==> config.mk <==
export PLATFORM = asap7
export DESIGN_NAME = cpu_ctrl_fsm_g2
export DESIGN_NICKNAME = d
export VERILOG_FILES = /design/src/rtl/cpu_ctrl_fsm_g2.sv
export SDC_FILE = /design/constraint.sdc
export NUM_CORES = 1
export LEC_CHECK = 0
export ABC_AREA = 1
export BUFFER_PORTS_ARGS = -buffer_cell BUFx4_ASAP7_75t_R
export CELL_PAD_IN_SITES_DETAIL_PLACEMENT = 1
export CELL_PAD_IN_SITES_GLOBAL_PLACEMENT = 1
export CORE_MARGIN = 1
export CORE_UTILIZATION = 33
export CORNER = TC
export DETAILED_ROUTE_END_ITERATION = 16
export PLACE_DENSITY = 0.86
export SLEW_MARGIN = 40
export SYNTH_ARGS = -nofsm -noshare
export SYNTH_HDL_FRONTEND = slang
export SYNTH_SLANG_ARGS = --single-unit
==> constraint.sdc <==
# times in ps, capacitances in fF
create_clock -name clock -period 210 [get_ports clock]
set_clock_uncertainty 20 [all_clocks]
set_input_delay 21 -clock clock [delete_from_list [all_inputs] [get_ports clock]]
set_output_delay 21 -clock clock [all_outputs]
set_load 5 [all_outputs]
==> src/rtl/cpu_ctrl_fsm_g2.sv <==
// Multicycle control FSM for the 16-bit CPU: opcode decode, datapath enables, memory ready/timeout, resumable halt.
// Optional macro CTRL_INSTR_CNT_EN adds the instr_count retired-fetch counter output.
module cpu_ctrl_fsm_g2 #(
    parameter int DATA_W      = 16,
    parameter int TIMEOUT_CYC = 15,
    parameter int CNT_W       = 16
) (
    input  logic              clock,
    input  logic              reset,
    input  logic [DATA_W-1:0] instr,
    input  logic              mem_ready,
    input  logic              resume,
    output logic              imm_sel,
    output logic              pc_addr_sel,
    output logic              ld_sel,
    output logic              jmp_sel,
    output logic              wsel_mem,
    output logic              sw_sel,
    output logic              flag_en,
    output logic              pc_en,
    output logic              reg_wen,
    output logic              mem_we,
    output logic              mem_req,
    output logic              fault,
`ifdef CTRL_INSTR_CNT_EN
    output logic [CNT_W-1:0]  instr_count,
`endif
    output logic [3:0]        state
);

    typedef enum logic [3:0] {
        S_RESET    = 4'd0,
        S_FETCH    = 4'd1,
        S_R_REG    = 4'd2,
        S_LD_REQ   = 4'd3,
        S_LD_WB    = 4'd4,
        S_ST_REQ   = 4'd5,
        S_ST_DONE  = 4'd6,
        S_JMP      = 4'd7,
        S_JMP_DONE = 4'd8,
        S_HALT     = 4'd9,
        S_R_IMM    = 4'd10,
        S_WB       = 4'd11,
        S_JAL      = 4'd12,
        S_JAL_DONE = 4'd13,
        S_FAULT    = 4'd14,
        S_SPECIAL  = 4'd15
    } state_t;

    localparam int WAIT_W = (TIMEOUT_CYC < 1) ? 1 : $clog2(TIMEOUT_CYC + 1);
    localparam logic [WAIT_W-1:0] WAIT_MAX = {WAIT_W{1'b1}};
    localparam logic [WAIT_W-1:0] WAIT_TMO = WAIT_W'(TIMEOUT_CYC);

    state_t            cur_state;
    state_t            nxt_state;
    logic [WAIT_W-1:0] wait_cnt;
    logic [WAIT_W-1:0] wait_nxt;
    logic [3:0]        opcode;
    logic              timed_out;
    logic              instr_unused;

    assign opcode       = instr[DATA_W-1 -: 4];
    assign instr_unused = ^instr[DATA_W-5:0];
    assign timed_out    = (TIMEOUT_CYC != 0) && (wait_cnt == WAIT_TMO);
    assign state        = cur_state;

    always_ff @(posedge clock) begin
        if (!reset) begin
            cur_state <= S_RESET;
            wait_cnt  <= '0;
        end else begin
            cur_state <= nxt_state;
            wait_cnt  <= wait_nxt;
        end
    end

    // Next state and wait counter; counter only moves while held in a request state.
    always_comb begin
        nxt_state = S_RESET;
        wait_nxt  = '0;
        case (cur_state)
            S_RESET: nxt_state = S_FETCH;
            S_FETCH: begin
                case (opcode)
                    4'b0000: nxt_state = S_R_REG;
                    4'b0001: nxt_state = S_LD_REQ;
                    4'b0010: nxt_state = S_ST_REQ;
                    4'b0011: nxt_state = S_JMP;
                    4'b0100: nxt_state = S_HALT;
                    4'b1000: nxt_state = S_RESET;
                    4'b1100: nxt_state = S_JAL;
                    4'b1111: nxt_state = S_SPECIAL;
                    default: nxt_state = S_R_IMM;
                endcase
            end
            S_R_REG, S_R_IMM: nxt_state = S_WB;
            S_WB, S_LD_WB, S_ST_DONE, S_JMP_DONE, S_JAL_DONE: nxt_state = S_FETCH;
            S_LD_REQ, S_ST_REQ: begin
                if (mem_ready) begin
                    nxt_state = (cur_state == S_LD_REQ) ? S_LD_WB : S_ST_DONE;
                end else if (timed_out) begin
                    nxt_state = S_FAULT;
                end else begin
                    nxt_state = cur_state;
                    wait_nxt  = (wait_cnt == WAIT_MAX) ? wait_cnt : wait_cnt + 1'b1;
                end
            end
            S_SPECIAL: nxt_state = S_ST_DONE;
            S_JMP:     nxt_state = S_JMP_DONE;
            S_JAL:     nxt_state = S_JAL_DONE;
            S_HALT:    nxt_state = resume ? S_FETCH : S_HALT;
            S_FAULT:   nxt_state = S_FAULT;
            default:   nxt_state = S_RESET;
        endcase
    end

    // Moore decode; pc_en is Mealy only in the request states and HALT.
    always_comb begin
        imm_sel     = 1'b0;
        pc_addr_sel = 1'b0;
        ld_sel      = 1'b0;
        jmp_sel     = 1'b0;
        wsel_mem    = 1'b0;
        sw_sel      = 1'b1;
        flag_en     = 1'b0;
        pc_en       = 1'b0;
        reg_wen     = 1'b0;
        mem_we      = 1'b0;
        mem_req     = 1'b0;
        fault       = 1'b0;
        case (cur_state)
            S_FETCH, S_WB, S_ST_DONE, S_JMP_DONE, S_JAL_DONE: pc_addr_sel = 1'b1;
            S_R_REG, S_R_IMM: begin
                imm_sel     = (cur_state == S_R_IMM);
                pc_addr_sel = 1'b1;
                flag_en     = 1'b1;
                pc_en       = 1'b1;
                reg_wen     = 1'b1;
            end
            S_LD_REQ: begin
                ld_sel  = 1'b1;
                mem_req = 1'b1;
                pc_en   = mem_ready;
            end
            S_LD_WB: begin
                pc_addr_sel = 1'b1;
                ld_sel      = 1'b1;
                reg_wen     = 1'b1;
                wsel_mem    = 1'b1;
            end
            S_ST_REQ: begin
                mem_req = 1'b1;
                mem_we  = 1'b1;
                pc_en   = mem_ready;
            end
            S_SPECIAL: begin
                mem_we = 1'b1;
                pc_en  = 1'b1;
            end
            S_JMP, S_JAL: begin
                pc_addr_sel = 1'b1;
                jmp_sel     = 1'b1;
                pc_en       = 1'b1;
                reg_wen     = (cur_state == S_JAL);
            end
            S_HALT: begin
                pc_addr_sel = 1'b1;
                pc_en       = resume;
            end
            S_FAULT: fault = 1'b1;
            default: ;
        endcase
    end

`ifdef CTRL_INSTR_CNT_EN
    // Counts fetches that issue a real instruction; the 1000 no-op is excluded.
    always_ff @(posedge clock) begin
        if (!reset) begin
            instr_count <= '0;
        end else if (cur_state == S_FETCH && opcode != 4'b1000) begin
            instr_count <= instr_count + 1'b1;
        end
    end
`else
    localparam int cnt_w_unused = CNT_W;
`endif

endmodule

; Yosys cells after proc, flatten, opt, wreduce, memory -nomap -nowiden
; Memory sizes are Yosys's and may differ from the RTL's.
; Cells that the tools add are included.
[totals]
wordCells = 50
output_inout_bits = 16
inputBits = 20
latchBits = 0
mem_count = 1
register_bits = 8
romBits = 64
ramBits = 0
[op_classes]
n_shift = 0
n_div = 0
multipliers = 0
add_sub_neg = 1
reduce_logical = 11
magnitude_cmp = 0
muxes = 16
n_eq_ne = 17
bitwise = 2
[mem_list]
columns = memory, depth, word_bits, read_ports, rd_clocked_by_memory_dff, write_ports, line_no
row1 = (no name shown), 16, 4, 1, 0, 0, 84  ; case (opcode)
[ops]
columns = operator, n
row1 = "4-bit equality test, second input constant", 9
row2 = 4-bit case mux with 9 select lines, 1
row3 = "4-bit by 3-bit equality test with 1-bit output, second input constant", 4
row4 = 4-bit 2-to-1 mux, 3
row5 = 11-bit OR reduction, 1
row6 = 2-bit OR reduction, 5
row7 = 1-bit 2-to-1 mux, 9
row8 = "4-bit by 2-bit equality test with 1-bit output, second input constant", 2
row9 = 6-bit OR reduction, 1
row10 = 5-bit OR reduction, 1
row11 = "4-bit by 1-bit adder with 4-bit output, second input constant", 1
row12 = "4-bit by 1-bit equality test with 1-bit output, second input constant", 1
row13 = 4-bit logical NOT, 1
row14 = 4-bit OR reduction, 1
row15 = "3-bit by 1-bit != test with 1-bit output, second input constant", 1
row16 = 1-bit case mux with 3 select lines, 1
row17 = 3-bit OR reduction, 1
row18 = 2-bit 2-to-1 mux, 1
row19 = 1-bit inverter, 2
row20 = 1-bit case mux with 2 select lines, 1

; Depth between registers and ports, before layout
; Gate-level depths: netlist (run 1).
[logic_depth]
depth_word = 4
depth_mapped = 8

; Least setup slack after synthesis (run 1)
; No wires, ideal clock.
[synth_timing]
kind = register to output
startpoint = reg cur_state[3], in the netlist state[3]
endpoint = out pc_en
arrival_time_ps = 227.3
slack_ps = -58.3
path_stages_with_launch = 7
required_ps = 169.0
cell_sequence = DFFHQNx1 -> INVx3 -> NOR2x2 -> NAND2x2 -> NAND2x1 -> AOI211x1 -> NAND2x1
[synth_via]
elab_chain_len = 3
word_cells_on_any_way = 11
classes_between = eq/ne (8) / mux (1) / reduce/logical (2)
[synth_lines]
columns = element, line_no
row1 = from (decl), 54  ; state_t cur_state;
row2 = from (signal assigned), 72  ; cur_state <= nxt_state;
row3 = "4-bit equality test, or another cell as far along", 131  ; case (cur_state)
row4 = 5-bit OR reduction (no line) / 2-bit OR reduction (equally long branches), -
row5 = 1-bit case mux with 3 select lines (*), 131
row6 = to (decl), 20  ; output logic pc_en,
; Mark *: on every way between the ends. The rest lies on a longest branch, timed or not.

; Worst setup path after layout (run 1)
[layout_timing]
startpoint = reg cur_state[0], in the netlist state[0]
endpoint = out pc_en
; The elaborated chain is that of the path after synthesis.

==> metrics.txt, run 1 <==
RSZ-0062 raised after global routing=yes; # DRC=0; initial core utilization=between 30% and 40%; DR iter-0 viols=9; synth-to-layout area growth=69.4%; CP Max Fanout=4; fmax=between 3 and 4 GHz; drt total wl=324 um; Remaining Overflow, GRT=0; violated checks=negative setup slack; Pwr per Cell Area=around 18000 mW/mm^2; Max-Cap Viols=0; I/O Pins=36; DPL Wire Length=around 230 um; M3 routed WL=between 150 and 200 um; Post-Place Cell Area=~18 um^2; largest net degree at the start of global routing=8; clock buffer depth=2; H-tree depth=1; Placer Congestion=around 0.46; M2 Wirelength=115 um; GRT Resource Usage Total=5.78%; Startpoint Class=register; wire length on M4=~19 um; Least-Margin Pin Slew=77.3 ps; r2r setup slk=-58 ps; first-pass GRT wire length=slightly below 500 um; Die Area=between 60 and 70 um^2; Tmin final=approximately 280 ps; Hold Path Class=input pin to register; hold path cells=4; Tot Pwr=around 380 uW; row cnt=22; WL per Instance=1.49 um; vias in the first global route=~1100; number of CTS-inserted buffers=3; ys flop type=DFFHQNx1; critical path class=register to output port; fin crit share=135%; CTS sink count=8; Worst R2R Start=state[0]$_SDFFE_PN0P_; Worst EP required=about 170 ps; FF-to-FF End=wait_cnt[0]$_SDFF_PP0_; Seq/Total Area, Yosys=18.7%; Vias/cell=approximately 5.0; yosys warns=1; Hold WS=about 13 ps; M4 Usage GRT=about 1.6%; Slew Limit Fails=0; port bufs=22; total leakage power=25.7 nW; global route hottest layer=M3; grt M3 use=around an eighth; clk root buf=BUFx2; endpoint class of the critical path=output port; Worst setup endpoint=pc_en; dpl ws=-42.2 ps; number of setup violations in the final report=23; Final nets=a little under 200; Clk Latency, worst-skew pair=around 37 ps; post-synthesis register bit count=8; via count=roughly 1100; TritonCTS clock tree=built; CP arrival=~240 ps; Post-Syn Instances=110; final worst setup slack=-73.8 ps; GR Util M2=about 11%; status=complete, but fails checks; Netlist cell types=26; Die W=slightly above 8 um; synthesized cell area=between 10 and 15 um^2; Rel. slew slack=between 70 and 80%; Final ANT Viol Nets=0; Max IR drop VDD=roughly 4400 uV; die height=approximately 8.1 um; post-synthesis async set-or-reset flop share=0%; final instance area=about 21 um^2; layout cell share with drive strength beyond 1=just under 60%; CORE AREA=~36 um^2; clock-pin slew on the worst setup and hold paths=around 15 ps; Syn Nets=130; Hold Violations, Final=0; R2R cell count=6; Inserted Diodes=0; Post-Syn Area per Cell=0.113 um^2; Setup crit start=state[0]$_SDFFE_PN0P_; DR pass1 iterations=2
==> cells in the final DEF, fill, tap and decap left out, drive strengths merged <==
cell	n
AOI21	5
AO21	7
NOR2	19
BUF	69
AND2	8
AND4	2
AOI22	1
OAI21	7
XNOR2	1
AOI211	1
DFFHQN	8
NAND2	11
NAND3	3
OA21	1
XOR2	3
INV	16
NOR3	3
AND3	7
TIEHI	1
==> flip-flops by register name, indices dropped and copies added, names as in the netlist <==
register	cells
state	4
wait_cnt	4
==> cell usage after synthesis (2+ instances only) <==
cell type | count | area share (%)
BUFx2 | 2 | 1.2
INVx1 | 14 | 4.9
NOR2x2 | 2 | 2.3
NOR2x1 | 17 | 12
XOR2x2 | 3 | 3.9
AND4x2 | 2 | 1.9
DFFHQNx1 | 8 | 19
NOR3x1 | 3 | 3.9
OAI21x1 | 7 | 6.6
AND2x2 | 8 | 5.6
BUFx6f | 2 | 2.3
AOI21x1 | 5 | 4.7
NAND2x1 | 8 | 5.6
NAND2x2 | 3 | 3.5
AO21x1 | 7 | 4.9
AND3x1 | 7 | 4.9
NAND3x1 | 3 | 3.9
==> per-layer routing <==
layer | part of all wire [%] | vias up
M5 | 2.5 | 0
M4 | 5.9 | 9
M1 | - | 473
M7 | 0 | -
M6 | 0 | 0
M2 | 35 | 563
M3 | 56 | 39
==> cell families (layout without fill, tap and decap cells) <==
logic type,count (synthesis),count (layout),synth area share (%)
flip-flops,8,8,18.7
XOR/XNOR,4,4,5.15
other,1,1,0.351
buffers and inverters,22,85,12.6
AO/OA/AOI/OAI,22,22,19.6
AND/OR/NAND/NOR,53,53,43.6
==> cell type report <==
class,instances,area [um^2]
inverters,16,0.904
fillers,280,15.1
flip-flops and latches,8,2.33
multi-input cells,79,8.85
well taps,44,1.28
repair buffers,66,7.46
tie cells,1,0.0437
clock buffers,3,0.219
==> worst min path at each step <==
| stage | from | endpoint |
|---|---|---|
| after floorplan | instr[15] | state[0]$_SDFFE_PN0P_ |
| after global placement | reset | state[3]$_SDFFE_PN0P_ |
| after detailed placement | reset | state[3]$_SDFFE_PN0P_ |
| after CTS | reset | state[3]$_SDFFE_PN0P_ |
| after global routing | reset | state[3]$_SDFFE_PN0P_ |
| final | reset | state[3]$_SDFFE_PN0P_ |
==> power breakdown <==
part	internal (mW)	switching (mW)	leakage [nW]
sequential	0.0548	0.00591	1.78
clock	0.0146	0.0145	0.205
combinational	0.157	0.137	23.8
==> through the flow <==
stage,std cells,util (%),setup TNS (ps)
after floorplan,110,-,-407
after global placement,196,48.8,-419
after detailed placement,196,48.8,-472
after CTS,208,54.6,-981
after global routing,217,58.2,-1290
final,217,58.2,-1133
==> critical path, cell delays in order (launching register included) <==
cell      delay [ps]
DFFHQNx1          66
BUFx6f            29
NOR2x2            18
NAND2x2           15
NAND2x2           14
AOI211x1          20
NAND2x1           20
BUFx6f            22
==> repair_timing <==
item / 4_1_cts / 5_1_grt
setup buffers: 8 / 10
setup endpoints to repair: 23 / 23
gates cloned: 0 / 0
pin swaps: 9 / 12
hold buffers: 1 / 0
gates resized for setup: 41 / 16
hold endpoints to repair: 6 / 0
No activity file was read; power rests on OpenSTA's default activity.
==> run 2, diff against run 1 <==
ABC_AREA = 0   (was 1)
PLACE_DENSITY = 0.87   (was 0.86)
SKIP_LAST_GASP = 1   (was default)
==> run 2 against run 1 <==
  * Clock power is essentially flat
  * Sequential power is 5.1% lower
  * Critical path depth decreased by 1
  * Flip-flop and latch count stayed put
  * Highest routed layer unchanged
  * Synthesized area is 5.4% lower
  * Maximum frequency grew 3.8%
  * Synthesized cell count is 5.5% lower
  * The run still ends with negative setup slack unresolved
  * Count of clock-buffer cells in the layout unchanged
  * Largest power group unchanged
==> metrics.txt, run 2 <==
cell with the most instances after synthesis=AND3x1; DR iter-0 viols=10; Final ANT Viol Nets=0; ys flop type=DFFHQNx1; Slew Limit Fails=0; M4 Usage GRT=about 1.4%; Netlist cell types=29; FF-to-FF End=state[3]$_SDFFE_PN0P_; synthesized cell area=around 12 um^2; H-tree depth=1; endpoint class of the critical path=output port; violated checks=negative setup slack; final worst setup slack=-63.5 ps; Worst path most repeated cell=BUFx3; Tmin final=~270 ps; post-synthesis register bit count=8; Clk Latency, worst-skew pair=roughly 37 ps; total leakage power=22.2 nW; Hold Violations, Final=0; Worst R2R Start=state[2]$_SDFFE_PN0P_; Cell Chain, Critical Path=BUFx3, XOR2x1, BUFx3, AO21x1, AOI21x1, BUFx6f; Pwr per Cell Area=~17000 mW/mm^2; CP arrival=between 200 and 250 ps; CP max stage delay=around 59 ps; largest net degree at the start of global routing=13; post-synthesis async set-or-reset flop share=0%; synth top area cells=DFFHQNx1 (20%), AND3x1 (9.7%), OA21x2 (6.9%); status=complete, but fails checks; r2r setup slk=-46 ps; Tot Pwr=between 300 and 400 uW; dpl ws=-39.1 ps; commonest non-fill, non-tap cell in the layout=BUFx3; port bufs=22; family with the most delay on the worst path=buffers and inverters; Startpoint Class=register; CORE AREA=around 34 um^2; hold endpoint=wait_cnt[3]$_SDFF_PP0_; yosys warns=1; DR pass1 iterations=3; TritonCTS clock tree=built; vias in the first global route=1154; Fillers=262; Max-Cap Viols=0; Vias/cell=about 5.7; grt M3 use=a little over an eighth; die height=7.97 um; hold path cells=3; Least-Margin Pin Slew=approximately 40 ps; Rel. slew slack=87.5%; hold path startpoint=reset; Remaining Overflow, GRT=0; GRT Resource Usage Total=about 6.4%; R2R cell count=7; Hold Path Class=input pin to register; GR Util M2=between 10% and 20%; CTS sink count=8; via count=~1100; most frequent cells in the layout=BUFx3 (27), BUFx6f (16), BUFx4 (15); Die Area=between 60 and 70 um^2; RSZ-0062 raised after global routing=yes; number of setup violations in the final report=22; Final nets=181; Seq/Total Area, Yosys=between 10% and 20%; synth cell count leaders=AND3x1 (13), DFFHQNx1 (8), INVx1 (8), NOR2x1 (8), OA21x2 (8); row cnt=21; # DRC=0; DPL Wire Length=227 um; Die W=between 7 and 8 um; CP max-delay cell=DFFHQNx1; setup TNS=-928 ps; initial core utilization=35.0%; critical path class=register to output port; clk root buf=BUFx2; Post-Syn Instances=104; largest area contributor in the netlist=DFFHQNx1; Buf+Inv Stages, Crit Path=3; number of CTS-inserted buffers=3; clock-pin slew on the worst setup and hold paths=between 15 and 20 ps; drt total wl=315 um; layout cell share with drive strength beyond 1=roughly 60%; clock buffer depth=2; WL per Instance=around 1.6 um; global route hottest layer=M2; first-pass GRT wire length=about 510 um; Placer Congestion=~0.46; Worst EP required=roughly 170 ps; Max IR drop VDD=about 3400 uV; Inserted Diodes=0; fin crit share=130%; Post-Syn Area per Cell=roughly 0.11 um^2; I/O Pins=36; synth-to-layout area growth=64.4%; Syn Nets=124; post-synth top area share=roughly 20%; CP Max Fanout=3; fmax=between 3 and 4 GHz
run 2: changes by cell type after synthesis, sizes merged, moves of 4 or more:
| cell | previous run | this run |
|---|---|---|
| NOR2 | 19 | 8 |
| INV | 16 | 10 |
| OAI21 | 7 | 2 |
| OR3 | 0 | 5 |
| OA21 | 1 | 8 |
| AND2 | 8 | 4 |
| AND3 | 7 | 14 |
| NAND2 | 11 | 6 |
run 2: per-stage QoR:
| stage | area [um^2] | utilization, % | hold slack [ps] | std cells |
|---|---|---|---|---|
| 3_5_place_dp | 17.0 | 50.5 | 34.5 | 183 |
| 5_1_grt | 19.4 | 57.5 | 9.00 | 201 |
| 4_1_cts | 18.8 | 55.8 | 9.91 | 197 |
| 2_1_floorplan | 12.3 | - | 2.85 | 104 |
| 6_report | 19.4 | 57.5 | 10.4 | 201 |
| 3_3_place_gp | 17.0 | 50.5 | 33.5 | 183 |
run 2: final cells by class:
cell class,instances,area [um^2],share of cell area [%]
repair buffers,61,6.53,33.7
tie cells,1,0.0437,0.226
inverters,10,0.554,2.86
flip-flops and latches,8,2.33,12.0
well taps,42,1.22,6.33
clock buffers,3,0.219,1.13
multi-input cells,76,8.46,43.7
run 2: repair_timing:
action,in CTS,in global routing
endpoints found under the setup margin,22,23
hold buffers,1,0
endpoints found under the hold margin,5,0
resized for setup,18,10
setup buffers,10,4
pin swaps,7,0
run 2: worst max-delay path by stage:
stage                     depth (start not counted)          end             startpoint
after floorplan                                   4      imm_sel  state[1]$_SDFFE_PN0P_
after global placement                            5        pc_en  state[2]$_SDFFE_PN0P_
after detailed placement                          5        pc_en  state[2]$_SDFFE_PN0P_
after global routing                              6  pc_addr_sel  state[2]$_SDFFE_PN0P_
final                                             6  pc_addr_sel  state[2]$_SDFFE_PN0P_
after CTS                                         6  pc_addr_sel  state[2]$_SDFFE_PN0P_
run 2: kinds of logic after synthesis:
logic type      share of synthesized area, %
simple gates                            36.9
compound gates                          25.7
buf+inv                                 10.3
flops                                   19.8
xor+xnor                                6.93
other cells                            0.371
run 2: per-layer routing:
metal  routed length (um)  vias up
M5                     10        0
M7                      0        -
M1                      -      469
M6                      0        0
M4                     15       17
M3                    161       43
M2                    127      612
run 2: report_power, final:
group / switching (mW) / internal [mW]
sequential: 0.00441 / 0.0532
clock: 0.0142 / 0.0146
combinational: 0.110 / 0.131
total: 0.129 / 0.198
run 2: worst register-to-register path, stage by stage, from the launching register on:
cell,delay [ps]
DFFHQNx1,60
BUFx3,27
XOR2x1,24
BUFx3,20
AND5x2,42
BUFx3,25
NOR2x1,8
OA31x2,27
==> run 3, diff against run 2 <==
CORE_UTILIZATION = 29   (was 33)
PLACE_DENSITY = 0.69   (was 0.87)
==> run 3 against run 2 <==
  * Sequential share of layout area decreased by 0.22 points
  * Flip-flop and latch count is the same
  * The run still ends with negative setup slack unresolved
  * Critical path depth is the same
  * Wire length decreased by 1.3%
==> metrics.txt, run 3 (synthesized netlist as in run 2, its figures left out) <==
status=complete, but fails checks; violated checks=negative setup slack; clock buffer depth=2; DPL Wire Length=around 240 um; die height=8.37 um; GRT Resource Usage Total=roughly 5.7%; row cnt=23; clock-pin slew on the worst setup and hold paths=16 ps; RSZ-0062 raised after global routing=yes; Slew Limit Fails=0; TritonCTS clock tree=built; family with the most delay on the worst path=buffers and inverters; port bufs=22; Startpoint Class=register; Final nets=approximately 180; Vias/cell=roughly 5.6; Worst R2R Start=state[1]$_SDFFE_PN0P_; WL per Instance=about 1.5 um; R2R cell count=6; # DRC=0; Rel. slew slack=between 80% and 90%; Buf+Inv Stages, Crit Path=3; r2r setup slk=-49 ps; Worst EP required=about 170 ps; most frequent cells in the layout=BUFx3 (30), BUFx6f (16), BUFx4 (14); Cell Chain, Critical Path=BUFx3, XOR2x1, BUFx3, AO21x1, AOI21x1, BUFx6f; CTS sink count=8; largest net degree at the start of global routing=12; vias in the first global route=1178; Remaining Overflow, GRT=0; layout cell share with drive strength beyond 1=60.6%; drt total wl=between 300 and 400 um; Hold Violations, Final=0; fmax=around 3.6 GHz; Clk Latency, worst-skew pair=about 37 ps; endpoint class of the critical path=output port; Hold Path Class=input pin to register; CORE AREA=between 30 and 40 um^2; first-pass GRT wire length=roughly 520 um; fin crit share=132%; Die W=8.37 um; final worst setup slack=-66.4 ps; Worst path most repeated cell=BUFx3; synth-to-layout area growth=67.4%; number of CTS-inserted buffers=3; post-route insts no fill=roughly 200; initial core utilization=a little under a third; FF-to-FF End=wait_cnt[1]$_SDFF_PP0_; Pwr per Cell Area=around 16000 mW/mm^2; DR pass1 iterations=2; critical path class=register to output port; hold path startpoint=reset; Die Area=70.1 um^2; Tmin final=276 ps; hold endpoint=wait_cnt[3]$_SDFF_PP0_; Tot Pwr=roughly 320 uW; Placer Congestion=~0.49; CP max-delay cell=DFFHQNx1; number of setup violations in the final report=21; Least-Margin Pin Slew=~39 ps; Max-Cap Viols=0; Cells after DPL=190; dpl ws=-37.3 ps; via count=approximately 1100; CP max stage delay=63 ps; hold path cells=3; CP Max Fanout=3; Inserted Diodes=0; total leakage power=between 20 and 25 nW; I/O Pins=36; commonest non-fill, non-tap cell in the layout=BUFx3; H-tree depth=1; Max IR drop VDD=around 3300 uV; DR iter-0 viols=16; CP arrival=between 200 and 250 ps; Final ANT Viol Nets=0; clk root buf=BUFx2
## run 3: metrics by stage
stage	utilization [%]	hold WS, ps	area [um^2]	TNS [ps]
floorplan	-	2.85	12.3	-191
global placement	44.5	33.4	17.5	-374
detailed placement	44.5	33.6	17.5	-416
CTS	49.0	10.2	19.2	-882
global route	50.3	9.72	19.7	-1093
finish	50.3	10.0	19.7	-969
## run 3: worst max path at each step
stage	startpoint	end	slack, ps	depth (start not counted)
4_1_cts	state[1]$_SDFFE_PN0P_	pc_addr_sel	-64	6
3_3_place_gp	state[1]$_SDFFE_PN0P_	state[0]$_SDFFE_PN0P_	-34	5
2_1_floorplan	state[1]$_SDFFE_PN0P_	imm_sel	-27	4
6_report	state[1]$_SDFFE_PN0P_	pc_addr_sel	-66	6
3_5_place_dp	state[1]$_SDFFE_PN0P_	imm_sel	-37	5
5_1_grt	state[1]$_SDFFE_PN0P_	pc_addr_sel	-74	6
## run 3: report_power, final
group / switching (mW) / total, mW / internal, mW
registers: 0.00368 / 0.0568 / 0.0532
logic: 0.110 / 0.238 / 0.127
clock network: 0.0147 / 0.0293 / 0.0146
total: 0.129 / 0.324 / 0.195
## run 3: final cells by class
cell class | instances | area (um^2)
Tap cell | 46 | 1.34
Tie cell | 1 | 0.0437
Sequential cell | 8 | 2.33
Multi-Input combinational cell | 76 | 8.50
Inverter | 10 | 0.569
Fill cell | 286 | 19.5
Clock buffer | 3 | 0.219
Timing Repair Buffer | 62 | 6.72
## run 3: tightest hold or removal path, stage by stage
cell,delay (ps)
BUFx2,15
BUFx4,27
AND3x1,16
## run 3: routing by layer
layer	routed length (um)	track usage, %	part of all wire, %
M2	125	12.6	40
M3	155	12.1	50
M4	15	0.786	4.8
M5	15	2.22	4.8
M6	0	0	0
M7	0	0	0
## run 3: repair_timing
action / 4_1_cts / 5_1_grt
setup buffers: 11 / 3
setup endpoints to repair: 23 / 23
pin swaps: 9 / 2
endpoints found under the hold margin: 5 / 0
hold buffers: 1 / 0
resized for setup: 25 / 7
